--- src/rtl/io_pkg.sv ---
// Shared definitions for the IO controller: input-handshake FSM encoding and
// the active-low seven-segment glyph table ({g,f,e,d,c,b,a}).
package io_pkg;

   typedef enum logic [1:0] {
      IDLE         = 2'd0,
      WAIT_PRESS   = 2'd1,
      DONE         = 2'd2,
      WAIT_RELEASE = 2'd3
   } state_t;

   // Entry 15 (F) first, entry 0 last.
   localparam logic [15:0][6:0] SEG_GLYPH = {
      7'h0E, 7'h06, 7'h21, 7'h46,
      7'h03, 7'h08, 7'h10, 7'h00,
      7'h78, 7'h02, 7'h12, 7'h19,
      7'h30, 7'h24, 7'h79, 7'h40
   };

endpackage

--- src/rtl/hex_to_seg.sv ---
// One hex nibble to an active-low seven-segment glyph.
module hex_to_seg
   import io_pkg::*;
(
   input  logic [3:0] i_nibble,
   output logic [6:0] o_seg
);

   assign o_seg = SEG_GLYPH[i_nibble];

endmodule

--- src/rtl/io_controller.sv ---
// CPU-facing IO block: debounced Enter-button input handshake, latched
// eight-digit hex display and a sticky halt flag.
module io_controller
   import io_pkg::*;
#(
   parameter int DEBOUNCE_CYCLES = 16
)
(
   input  logic        CLK,
   input  logic        reset,
   input  logic        in_req,
   input  logic        out_req,
   input  logic        halt,
   input  logic        enter,
   input  logic [9:0]  sw,
   input  logic [31:0] out_data,
   output logic [31:0] in_data,
   output logic        stall,
   output logic        halted,
   output logic [6:0]  hex0,
   output logic [6:0]  hex1,
   output logic [6:0]  hex2,
   output logic [6:0]  hex3,
   output logic [6:0]  hex4,
   output logic [6:0]  hex5,
   output logic [6:0]  hex6,
   output logic [6:0]  hex7
);

   localparam int CNT_W = $clog2(DEBOUNCE_CYCLES + 1);

   logic             r_sync1;
   logic             r_sync2;
   logic             r_debLevel;
   logic [CNT_W-1:0] r_debCount;
   state_t           r_state;
   state_t           w_nextState;
   logic [31:0]      r_inData;
   logic [31:0]      r_display;
   logic             r_halted;
   logic             w_debFlip;
   logic             w_debRise;
   logic             w_latchIn;
   logic             w_latchDisp;
   logic [6:0]       w_seg [8];

   // The flip fires on the edge that completes the run of differing samples.
   assign w_debFlip   = (r_sync2 != r_debLevel) &&
                        (r_debCount == CNT_W'(DEBOUNCE_CYCLES - 1));
   assign w_debRise   = w_debFlip && r_sync2;
   assign w_latchDisp = out_req && !in_req && !r_halted;

   always_ff @(posedge CLK) begin
      if (reset) begin
         r_sync1    <= 1'b0;
         r_sync2    <= 1'b0;
         r_debLevel <= 1'b0;
         r_debCount <= '0;
      end else begin
         r_sync1 <= enter;
         r_sync2 <= r_sync1;
         if (r_sync2 == r_debLevel) begin
            r_debCount <= '0;
         end else if (w_debFlip) begin
            r_debLevel <= r_sync2;
            r_debCount <= '0;
         end else begin
            r_debCount <= r_debCount + CNT_W'(1);
         end
      end
   end

   always_ff @(posedge CLK) begin
      if (reset) begin
         r_state   <= IDLE;
         r_inData  <= '0;
         r_display <= '0;
         r_halted  <= 1'b0;
      end else begin
         r_state <= w_nextState;
         if (w_latchIn) begin
            r_inData <= {22'b0, sw};
         end
         if (w_latchDisp) begin
            r_display <= out_data;
         end
         if (halt) begin
            r_halted <= 1'b1;
         end
      end
   end

   // Only a fresh rising edge of the debounced level counts as a press, so a
   // button still held from an earlier Input cannot complete a new one.
   always_comb begin
      w_nextState = r_state;
      w_latchIn   = 1'b0;
      case (r_state)
         IDLE: begin
            if (in_req && !r_halted) begin
               w_nextState = WAIT_PRESS;
            end
         end
         WAIT_PRESS: begin
            if (r_halted) begin
               w_nextState = IDLE;
            end else if (w_debRise) begin
               w_nextState = DONE;
               w_latchIn   = 1'b1;
            end
         end
         DONE: begin
            w_nextState = WAIT_RELEASE;
         end
         WAIT_RELEASE: begin
            if (!r_debLevel) begin
               w_nextState = IDLE;
            end
         end
         default: begin
            w_nextState = IDLE;
         end
      endcase
   end

   assign stall   = in_req && !r_halted && (r_state != DONE);
   assign in_data = r_inData;
   assign halted  = r_halted;

   for (genvar g = 0; g < 8; g++) begin : gen_hex
      hex_to_seg u_hexToSeg (
         .i_nibble (r_display[4*g +: 4]),
         .o_seg    (w_seg[g])
      );
   end

   assign hex0 = w_seg[0];
   assign hex1 = w_seg[1];
   assign hex2 = w_seg[2];
   assign hex3 = w_seg[3];
   assign hex4 = w_seg[4];
   assign hex5 = w_seg[5];
   assign hex6 = w_seg[6];
   assign hex7 = w_seg[7];

endmodule
--- config.mk ---
export PLATFORM = asap7
export DESIGN_NAME = io_controller
export DESIGN_NICKNAME = d
export VERILOG_FILES = /design/src/rtl/io_pkg.sv /design/src/rtl/hex_to_seg.sv /design/src/rtl/io_controller.sv
export SDC_FILE = /design/constraint.sdc
export NUM_CORES = 1
export LEC_CHECK = 0
export ABC_CLOCK_PERIOD_IN_PS = 341
export BUFFER_PORTS_ARGS = -buffer_cell BUFx2_ASAP7_75t_R
export CAP_MARGIN = 30
export CORE_UTILIZATION = 60
export CORNER = BC
export CTS_BUF_LIST = BUFx8_ASAP7_75t_R BUFx16f_ASAP7_75t_R
export DETAILED_ROUTE_END_ITERATION = 10
export PLACE_DENSITY = 0.87
export RECOVER_POWER = 25
export REMOVE_ABC_BUFFERS = 1
export SETUP_SLACK_MARGIN = 50.0
export SYNTH_ARGS = -nofsm -noshare
export SYNTH_HDL_FRONTEND = slang
export SYNTH_SLANG_ARGS = --single-unit
--- constraint.sdc ---
# times in ps, capacitances in fF
create_clock -name CLK -period 341 [get_ports CLK]
set_input_delay 17.05 -clock CLK [delete_from_list [all_inputs] [get_ports CLK]]
set_output_delay 17.05 -clock CLK [all_outputs]
set_load 1 [all_outputs]
==> impl_results.md, run 1 <==
- Final setup violation count: 0
- Hpwl dp: 1.16 mm
- Top post-synthesis cells by area: DFFHQNx1_ASAP7_75t_R 39%, INVx1_ASAP7_75t_R 6.5%, AO21x1_ASAP7_75t_R 5.8%, AO211x2_ASAP7_75t_R 5.4%, OA211x2_ASAP7_75t_R 4.1%
- All-layer global routing usage: 10.0%
- Site Rows: 42
- Number of buffers added for setup after CTS: 0
- Library cell occupying the most area in the post-synthesis netlist: DFFHQNx1_ASAP7_75t_R
- Height of the chip: 13.7 um
- Setup WS post-layout: 76.4 ps
- Die outline area: 187 sq um
- Number of hold-slack violations in the final timing report: 0
- Result of the run: finished, final reports clean
- Max reg flops: 32
- Register clock-pin slew on the reported worst setup and hold paths: 15 ps
- Proportion of netlist area held by the largest area contributor: 38.8%
- Routed wire length on M4: 148 um
- Critical Path End Type: register
- First-iteration detailed-routing DRC count: 147
- Buffers on Ports: 115
- Standard cell core area: 132 sq um
- Pre-CTS WS: 78.3 ps
- Category of the most critical setup path: register to register
- Final number of max-transition violations: 0
- Sink Count: 109
- Number of clock buffers inserted by TritonCTS: 9
- #FFs+latches synth: 109
- Maximum number of buffers from clock root to sink: 2
- I/O Pins: 138
- Required time at the worst-slack endpoint: 375 ps
- Kind of start point of the critical path: register
- Number of distinct standard cells referenced by the synthesized netlist: 39
- Worst IR drop on VDD: 5.11 mV
- Relative area change from synthesis to final layout: 13.5%
- Final-stage net count: 831
- Routed len/inst: 1.77 um
- Avg Vias per Cell: 6.79
- WL M3: 760 um
- Placer Congestion: 0.567
- Power density over the cells: 11900 nW/um^2
- Async set or reset register ratio after synthesis: 0%
- Path type of the worst min-delay path: primary input to register
- Final cell utilization of the core: 70.6%
- First-pass GRT wire length: 2.52 mm
- Length of the first detailed-routing pass in iterations: 3
- Final clock period utilization by the worst path: 77.6%
- Drt total wl: 1.54 mm
- RSZ-0062 raised after global routing: no
- Filler Cells Inserted: 656
- Portion of the post-synthesis area used by sequential elements: 38.8%
- DR DRC count: 0
- Initial core utilization: 62.2%
- Number of maximum-capacitance constraint violations: 0
- Rel. slew slack: 49.7%
- WP data arrival: 298 ps
- Actual slew at the worst max-slew pin: 161 ps
- DRT M2 WL: 539 um
- Top flip-flop cell by instance count after synthesis: DFFHQNx1_ASAP7_75t_R
- Number of diodes: 0
- Shortest clock period the worst path allows after layout: 265 ps
- Root buffer selected by CTS: BUFx8_ASAP7_75t_R
- Routed via count: 5917
- Worst-case clock skew: 2.86 ps
- Number of global-route vias before repair: 5720
- Post-synthesis instance area: 81.9 sq um
- Total gr overflow: 0
- Final std cell area, no fill: 93.0 sq um
- Share of cells above drive strength 1: 37.1%
- Pin count of the biggest net entering global routing: 47
- Maximum achievable frequency: 3780 MHz
- CTS H-tree depth: 3
- Number of routed nets with antenna violations: 0
- Later-pin clock latency in the skew report: 42 ps
- Top register by number of flip-flops: r_display
- Post-Place Cell Area: 89.6 sq um
- Post-synthesis area per instance: 0.122 sq um
- CTS tree: built
- Yosys warning count: 1
- Max FO, Critical Path: 21
- Leakage Power: 57.5 nW
- Die width: 13.7 um
- Number of standard cells after synthesis: 672
## cells in the mapped netlist (2+ instances only)
master / instances
DFFHQNx1_ASAP7_75t_R: 109
INVx3_ASAP7_75t_R: 4
AO32x1_ASAP7_75t_R: 2
AO22x1_ASAP7_75t_R: 9
AND4x1_ASAP7_75t_R: 27
AO21x1_ASAP7_75t_R: 54
BUFx2_ASAP7_75t_R: 44
NOR2x1_ASAP7_75t_R: 15
AO221x1_ASAP7_75t_R: 8
AO211x2_ASAP7_75t_R: 19
AND2x4_ASAP7_75t_R: 3
BUFx3_ASAP7_75t_R: 9
AND3x1_ASAP7_75t_R: 36
AOI21x1_ASAP7_75t_R: 9
AND2x2_ASAP7_75t_R: 35
OR2x2_ASAP7_75t_R: 5
OR4x1_ASAP7_75t_R: 16
OAI21x1_ASAP7_75t_R: 5
MAJx2_ASAP7_75t_R: 7
INVx2_ASAP7_75t_R: 19
OA21x2_ASAP7_75t_R: 14
INVx1_ASAP7_75t_R: 122
OR3x1_ASAP7_75t_R: 26
BUFx6f_ASAP7_75t_R: 2
OA211x2_ASAP7_75t_R: 29
NAND2x1_ASAP7_75t_R: 23
AND5x1_ASAP7_75t_R: 6
XOR2x2_ASAP7_75t_R: 2
OAI22x1_ASAP7_75t_R: 2
XNOR2x2_ASAP7_75t_R: 2
## metrics by stage
stage / power [W] / std cells / hold WS [ps] / TNS [ps]
after detailed placement: 0.000793 / 842 / 32.1 / 0
after global routing: 0.00113 / 872 / 1.96 / 0
final: 0.00110 / 872 / 6.65 / 0
after floorplan: 0.000724 / 637 / 11.8 / -304
after global placement: 0.000789 / 842 / 31.8 / 0
after CTS: 0.00111 / 871 / 0.914 / 0
## logic make-up (layout without fill, tap and decap cells)
logic type	count (synthesis)	after routing	share of synthesized area [%]
buf+inv	202	297	13.9
simple gates	195	195	22.2
compound gates	154	154	23.1
flops	109	109	38.8
fa+ha+maj	7	7	1.12
xor+xnor	4	4	0.783
other cells	1	22	0.0534
## area by class of cell
| cell class | count | area, sq um | share of cell area, % |
|---|---|---|---|
| Clock buffer | 12 | 2.10 | 2.26 |
| Sequential cell | 109 | 31.8 | 34.2 |
| Timing Repair Buffer | 135 | 9.90 | 10.6 |
| Inverter | 146 | 6.82 | 7.34 |
| Tie cell | 22 | 0.962 | 1.04 |
| Tap cell | 84 | 2.45 | 2.63 |
| Multi-Input combinational cell | 360 | 38.7 | 41.6 |
| Clock inverter | 4 | 0.262 | 0.282 |
## placed cells by master, fill, tap and decap left out, drive strengths merged
cell / netlist / routed
INV: 146 / 150
BUF: 56 / 147
DFFHQN: 109 / 109
AO21: 55 / 55
AND2: 38 / 38
AND3: 36 / 36
OA211: 29 / 29
AND4: 27 / 27
OR3: 26 / 26
NAND2: 23 / 23
TIELO: 1 / 22
AO211: 19 / 19
OR4: 16 / 16
NOR2: 15 / 15
OA21: 14 / 14
AO22: 9 / 9
AOI21: 9 / 9
AO221: 9 / 9
MAJ: 7 / 7
AND5: 6 / 6
OR2: 5 / 5
OAI21: 5 / 5
XNOR2: 2 / 2
OAI22: 2 / 2
AO32: 2 / 2
XOR2: 2 / 2
AOI211: 1 / 1
NAND3: 1 / 1
OR5: 1 / 1
NOR3: 1 / 1
## repair_timing
item,in CTS,in global routing
setup endpoints to repair,0,0
hold buffers,13,1
hold endpoints to repair,12,1
resized for setup,0,0
## metal layers
metal	track usage, %	part of all wire [%]
M4	2.87	9.6
M5	5.27	6.2
M2	20.5	35
M6	0	0
M7	0	0
M3	20.5	49
## worst max-delay path, stage by stage (launching register included)
cell and delay (ps):
DFFHQNx1_ASAP7_75t_R 49, OR4x1_ASAP7_75t_R 35, OR2x2_ASAP7_75t_R 22, OR3x1_ASAP7_75t_R 24
OR4x1_ASAP7_75t_R 75, NAND2x1_ASAP7_75t_R 23, OA211x2_ASAP7_75t_R 23
## final timing paths
kind,cells past startpoint,slack (ps),from,end
worst max-delay path,6,76,r_debCount[0],in_data[7]
worst min-delay path,3,7,sw[0],in_data[0]
worst max register to register,6,76,r_debCount[0],in_data[7]
worst min register to register,1,34,r_sync1,r_sync2
## report_power, final
group | switching [W] | internal [W] | total, W
logic | 0.000116 | 0.000115 | 0.000231
registers | 0.0000137 | 0.000536 | 0.000550
clock network | 0.000160 | 0.000164 | 0.000324
total | 0.000290 | 0.000815 | 0.00110
Note: power is estimated with default switching activity, not from simulation.
==> inputs of run 2 (changes only) <==
Settings changed: ABC_AREA from default to 1, ABC_CLOCK_PERIOD_IN_PS 341 to 230, CORE_UTILIZATION 60 to 51, PLACE_DENSITY 0.87 to 0.79.
Clock period 341 ps to 230 ps, I/O delays scaled along.
==> run 2 against run 1 <==
Compared with the run above: sequential share of layout area fell by 6.6 points; critical path depth is 3 higher; combinational power is 89% higher; maximum frequency grew 28%; first-iteration DRC count fell by 54%; clock-buffer cell count stayed put; synthesized cell count is 12% higher; cell count up 25%; largest cell class unchanged; largest power group unchanged; highest routed layer unchanged.
==> impl_results.md, run 2 <==
- Leakage Power: 75.4 nW (was 57.5 nW)
- DRT M2 WL: 650 um (was 539 um)
- Length of the first detailed-routing pass in iterations: 4 (was 3)
- Area of the multi-input gates: 48.1 sq um (was 38.7 sq um)
- Max reg flops: 32 (unchanged)
- Proportion of netlist area held by the largest area contributor: 35.8% (was 38.8%)
- Required time at the worst-slack endpoint: 270 ps (was 375 ps)
- Die outline area: 231 sq um (was 187 sq um)
- Maximum achievable frequency: 4850 MHz (was 3780 MHz)
- Post-Place Cell Area: 101 sq um (was 89.6 sq um)
- Final std cell area, no fill: 115 sq um (was 93.0 sq um)
- Most frequent cell after synthesis: INVx1_ASAP7_75t_R (unchanged)
- Top register by number of flip-flops: r_display (unchanged)
- First-iteration detailed-routing DRC count: 68 (was 147)
- Shortest clock period the worst path allows after layout: 206 ps (was 265 ps)
- CTS tree: built (unchanged)
- Sink Count: 109 (unchanged)
- Number of distinct standard cells referenced by the synthesized netlist: 29 (was 39)
- WL M3: 798 um (was 760 um)
- Relative area change from synthesis to final layout: 29.5% (was 13.5%)
- Sequential Area: 31.8 sq um (unchanged)
- Net switching power: 0.000504 W (was 0.000290 W)
- Buffers on Ports: 115 (unchanged)
- DR DRC count: 0 (unchanged)
- Post-synthesis area per instance: 0.118 sq um (was 0.122 sq um)
- Number of global-route vias before repair: 6100 (was 5720)
- WP data arrival: 247 ps (was 298 ps)
- I/O Pins: 138 (unchanged)
- Post-synth top cells: 157 x INVx1_ASAP7_75t_R, 109 x DFFHQNx1_ASAP7_75t_R, 102 x NAND2x1_ASAP7_75t_R (was 122 x INVx1_ASAP7_75t_R, 109 x DFFHQNx1_ASAP7_75t_R, 54 x AO21x1_ASAP7_75t_R)
- Number of clock buffers inserted by TritonCTS: 9 (unchanged)
- Final setup violation count: 0 (unchanged)
- Async set or reset register ratio after synthesis: 0% (unchanged)
- Total power draw: 0.00174 W (was 0.00110 W)
- Clock network fraction of design power: 28.6% (was 29.3%)
- Placer Congestion: 0.554 (was 0.567)
- Height of the chip: 15.2 um (was 13.7 um)
- CTS H-tree depth: 3 (unchanged)
- Standard cell core area: 170 sq um (was 132 sq um)
- Initial core utilization: 52.2% (was 62.2%)
- Later-pin clock latency in the skew report: 43 ps (was 42 ps)
- All-layer global routing usage: 9.06% (was 10.0%)
- Die width: 15.2 um (was 13.7 um)
- Filler Cells Inserted: 879 (was 656)
- Top flip-flop cell by instance count after synthesis: DFFHQNx1_ASAP7_75t_R (unchanged)
- Share of cells above drive strength 1: 36.2% (was 37.1%)
- Path type of the worst min-delay path: primary input to register (unchanged)
- Number of diodes: 0 (unchanged)
- Top post-synthesis cells by area: DFFHQNx1_ASAP7_75t_R 36%, OAI21x1_ASAP7_75t_R 13%, NAND2x1_ASAP7_75t_R 10%, INVx1_ASAP7_75t_R 7.7%, NOR2x1_ASAP7_75t_R 7.5% (was DFFHQNx1_ASAP7_75t_R 39%, INVx1_ASAP7_75t_R 6.5%, AO21x1_ASAP7_75t_R 5.8%, AO211x2_ASAP7_75t_R 5.4%, OA211x2_ASAP7_75t_R 4.1%)
- Power Internal: 0.00124 W (was 0.000815 W)
- Portion of the post-synthesis area used by sequential elements: 35.8% (was 38.8%)
- Library cell occupying the most area in the post-synthesis netlist: DFFHQNx1_ASAP7_75t_R (unchanged)
- Register clock-pin slew on the reported worst setup and hold paths: 14 ps (was 15 ps)
- Final number of max-transition violations: 0 (unchanged)
- Maximum number of buffers from clock root to sink: 2 (unchanged)
- Part of the total power dissipated in sequential elements: 46.4% (was 49.8%)
- Total gr overflow: 0 (unchanged)
- Routed len/inst: 1.54 um (was 1.77 um)
- Max FO, Critical Path: 6 (was 21)
- Category of the most critical setup path: register to register (unchanged)
- Worst hold slack: 3.13 ps (was 6.65 ps)
- Pin count of the biggest net entering global routing: 29 (was 47)
- First-pass GRT wire length: 2.75 mm (was 2.52 mm)
- Routed wire length on M4: 160 um (was 148 um)
- Most frequent cells in the layout: 153 x INVx1_ASAP7_75t_R, 144 x BUFx2_ASAP7_75t_R, 109 x DFFHQNx1_ASAP7_75t_R, 97 x OAI21x1_ASAP7_75t_R, 91 x NAND2x1_ASAP7_75t_R (was 131 x BUFx2_ASAP7_75t_R, 123 x INVx1_ASAP7_75t_R, 109 x DFFHQNx1_ASAP7_75t_R, 54 x AO21x1_ASAP7_75t_R, 36 x AND3x1_ASAP7_75t_R)
- Root buffer selected by CTS: BUFx8_ASAP7_75t_R (unchanged)
- Hpwl dp: 1.21 mm (was 1.16 mm)
- Drt total wl: 1.68 mm (was 1.54 mm)
- #FFs+latches synth: 109 (unchanged)
- Total Negative Setup Slacks: 0 ps (unchanged)
- Power density over the cells: 15100 nW/um^2 (was 11900 nW/um^2)
- Number of maximum-capacitance constraint violations: 0 (unchanged)
- Share of total power consumed by net switching: 28.9% (was 26.2%)
- Most frequent standard cell in the layout excluding fill and tap cells: INVx1_ASAP7_75t_R (was BUFx2_ASAP7_75t_R)
- Rel. slew slack: 61.3% (was 49.7%)
- RSZ-0062 raised after global routing: yes (was no)
- Critical Path End Type: register (unchanged)
- Power share of the combinational group: 25.0% (was 20.9%)
- Post-synthesis instance area: 88.9 sq um (was 81.9 sq um)
- Yosys warning count: 1 (unchanged)
- Worst-case clock skew: 3.13 ps (was 2.86 ps)
- Number of hold-slack violations in the final timing report: 0 (unchanged)
- Kind of start point of the critical path: register (unchanged)
- Routed via count: 6379 (was 5917)
- Final clock period utilization by the worst path: 89.7% (was 77.6%)
- Final-stage net count: 1035 (was 831)
- Actual slew at the worst max-slew pin: 124 ps (was 161 ps)
- Worst IR drop on VDD: 4.76 mV (was 5.11 mV)
- Result of the run: finished, final reports clean (unchanged)
- Number of routed nets with antenna violations: 0 (unchanged)
- Site Rows: 48 (was 42)
- Number of standard cells after synthesis: 752 (was 672)
- Avg Vias per Cell: 5.87 (was 6.79)
run 2: area by class of cell:
class,instances,share of cell area (%)
clock buffer,12,1.95
tie,22,0.836
clock inverter,3,0.165
multi-input combinational,425,41.8
inverter,173,6.87
tap,96,2.43
timing repair buffer,247,18.3
sequential,109,27.6
run 2: logic make-up (layout without fill, tap and decap cells):
family	after synthesis	in the layout	synth area share, %
XOR/XNOR	1	1	0.181
AO/OA/AOI/OAI	171	171	22.8
other	1	22	0.0492
AND/OR/NAND/NOR	252	253	28.1
flip-flops	109	109	35.8
buffers and inverters	218	435	13.1
run 2: final timing paths:
path	startpoint	to	slack, ps	depth (start not counted)
worst max-delay path	halted	hex2[0]	24	9
worst min-delay path	reset	r_state[0]	3	3
worst max register to register	halted	hex2[0]	24	9
worst min register to register	in_data[0]	in_data[0]	36	1
run 2: critical path, cell delays in order (launching register included):
cell,delay (ps)
DFFHQNx1_ASAP7_75t_R,44
NAND2x2_ASAP7_75t_R,22
NOR2x2_ASAP7_75t_R,20
BUFx6f_ASAP7_75t_R,20
NOR2x1_ASAP7_75t_R,9
OAI21x1_ASAP7_75t_R,17
NAND2x1_ASAP7_75t_R,34
NOR2x1_ASAP7_75t_R,14
OAI21x1_ASAP7_75t_R,13
NAND2x1_ASAP7_75t_R,7
run 2: repair_timing:
item / 4_1_cts / 5_1_grt
setup buffers: 45 / 18
endpoints found under the hold margin: 14 / 0
pin swaps: 44 / 22
gates cloned: 2 / 1
setup endpoints to repair: 66 / 67
gates resized for setup: 49 / 19
hold buffers: 26 / 0
run 2: through the flow:
step	setup slack, ps	std cells	util, %
after detailed placement	7.12	980	59.4
after global placement	10.2	980	59.4
after global routing	15.5	1087	67.7
after CTS	27.1	1068	66.1
after floorplan	-104	728	-
final	23.8	1087	67.7
run 2: power by group through the flow:
stage	sequential (W)	combinational, W	clock, W
global placement	0.000831	0.000369	0
global route	0.000810	0.000457	0.000528
finish	0.000808	0.000436	0.000499
CTS	0.000808	0.000423	0.000507
detailed placement	0.000831	0.000371	0
floorplan	0.000829	0.000265	0
run 2: metal layers:
metal  share of wire, %  vias up  GRT usage, %
M1                    -     2722             -
M2                   39     3290          20.6
M3                   48      291          17.9
M4                  9.5       76          2.70
M5                  4.2        0          3.02
M6                    0        0             0
M7                    0        -             0
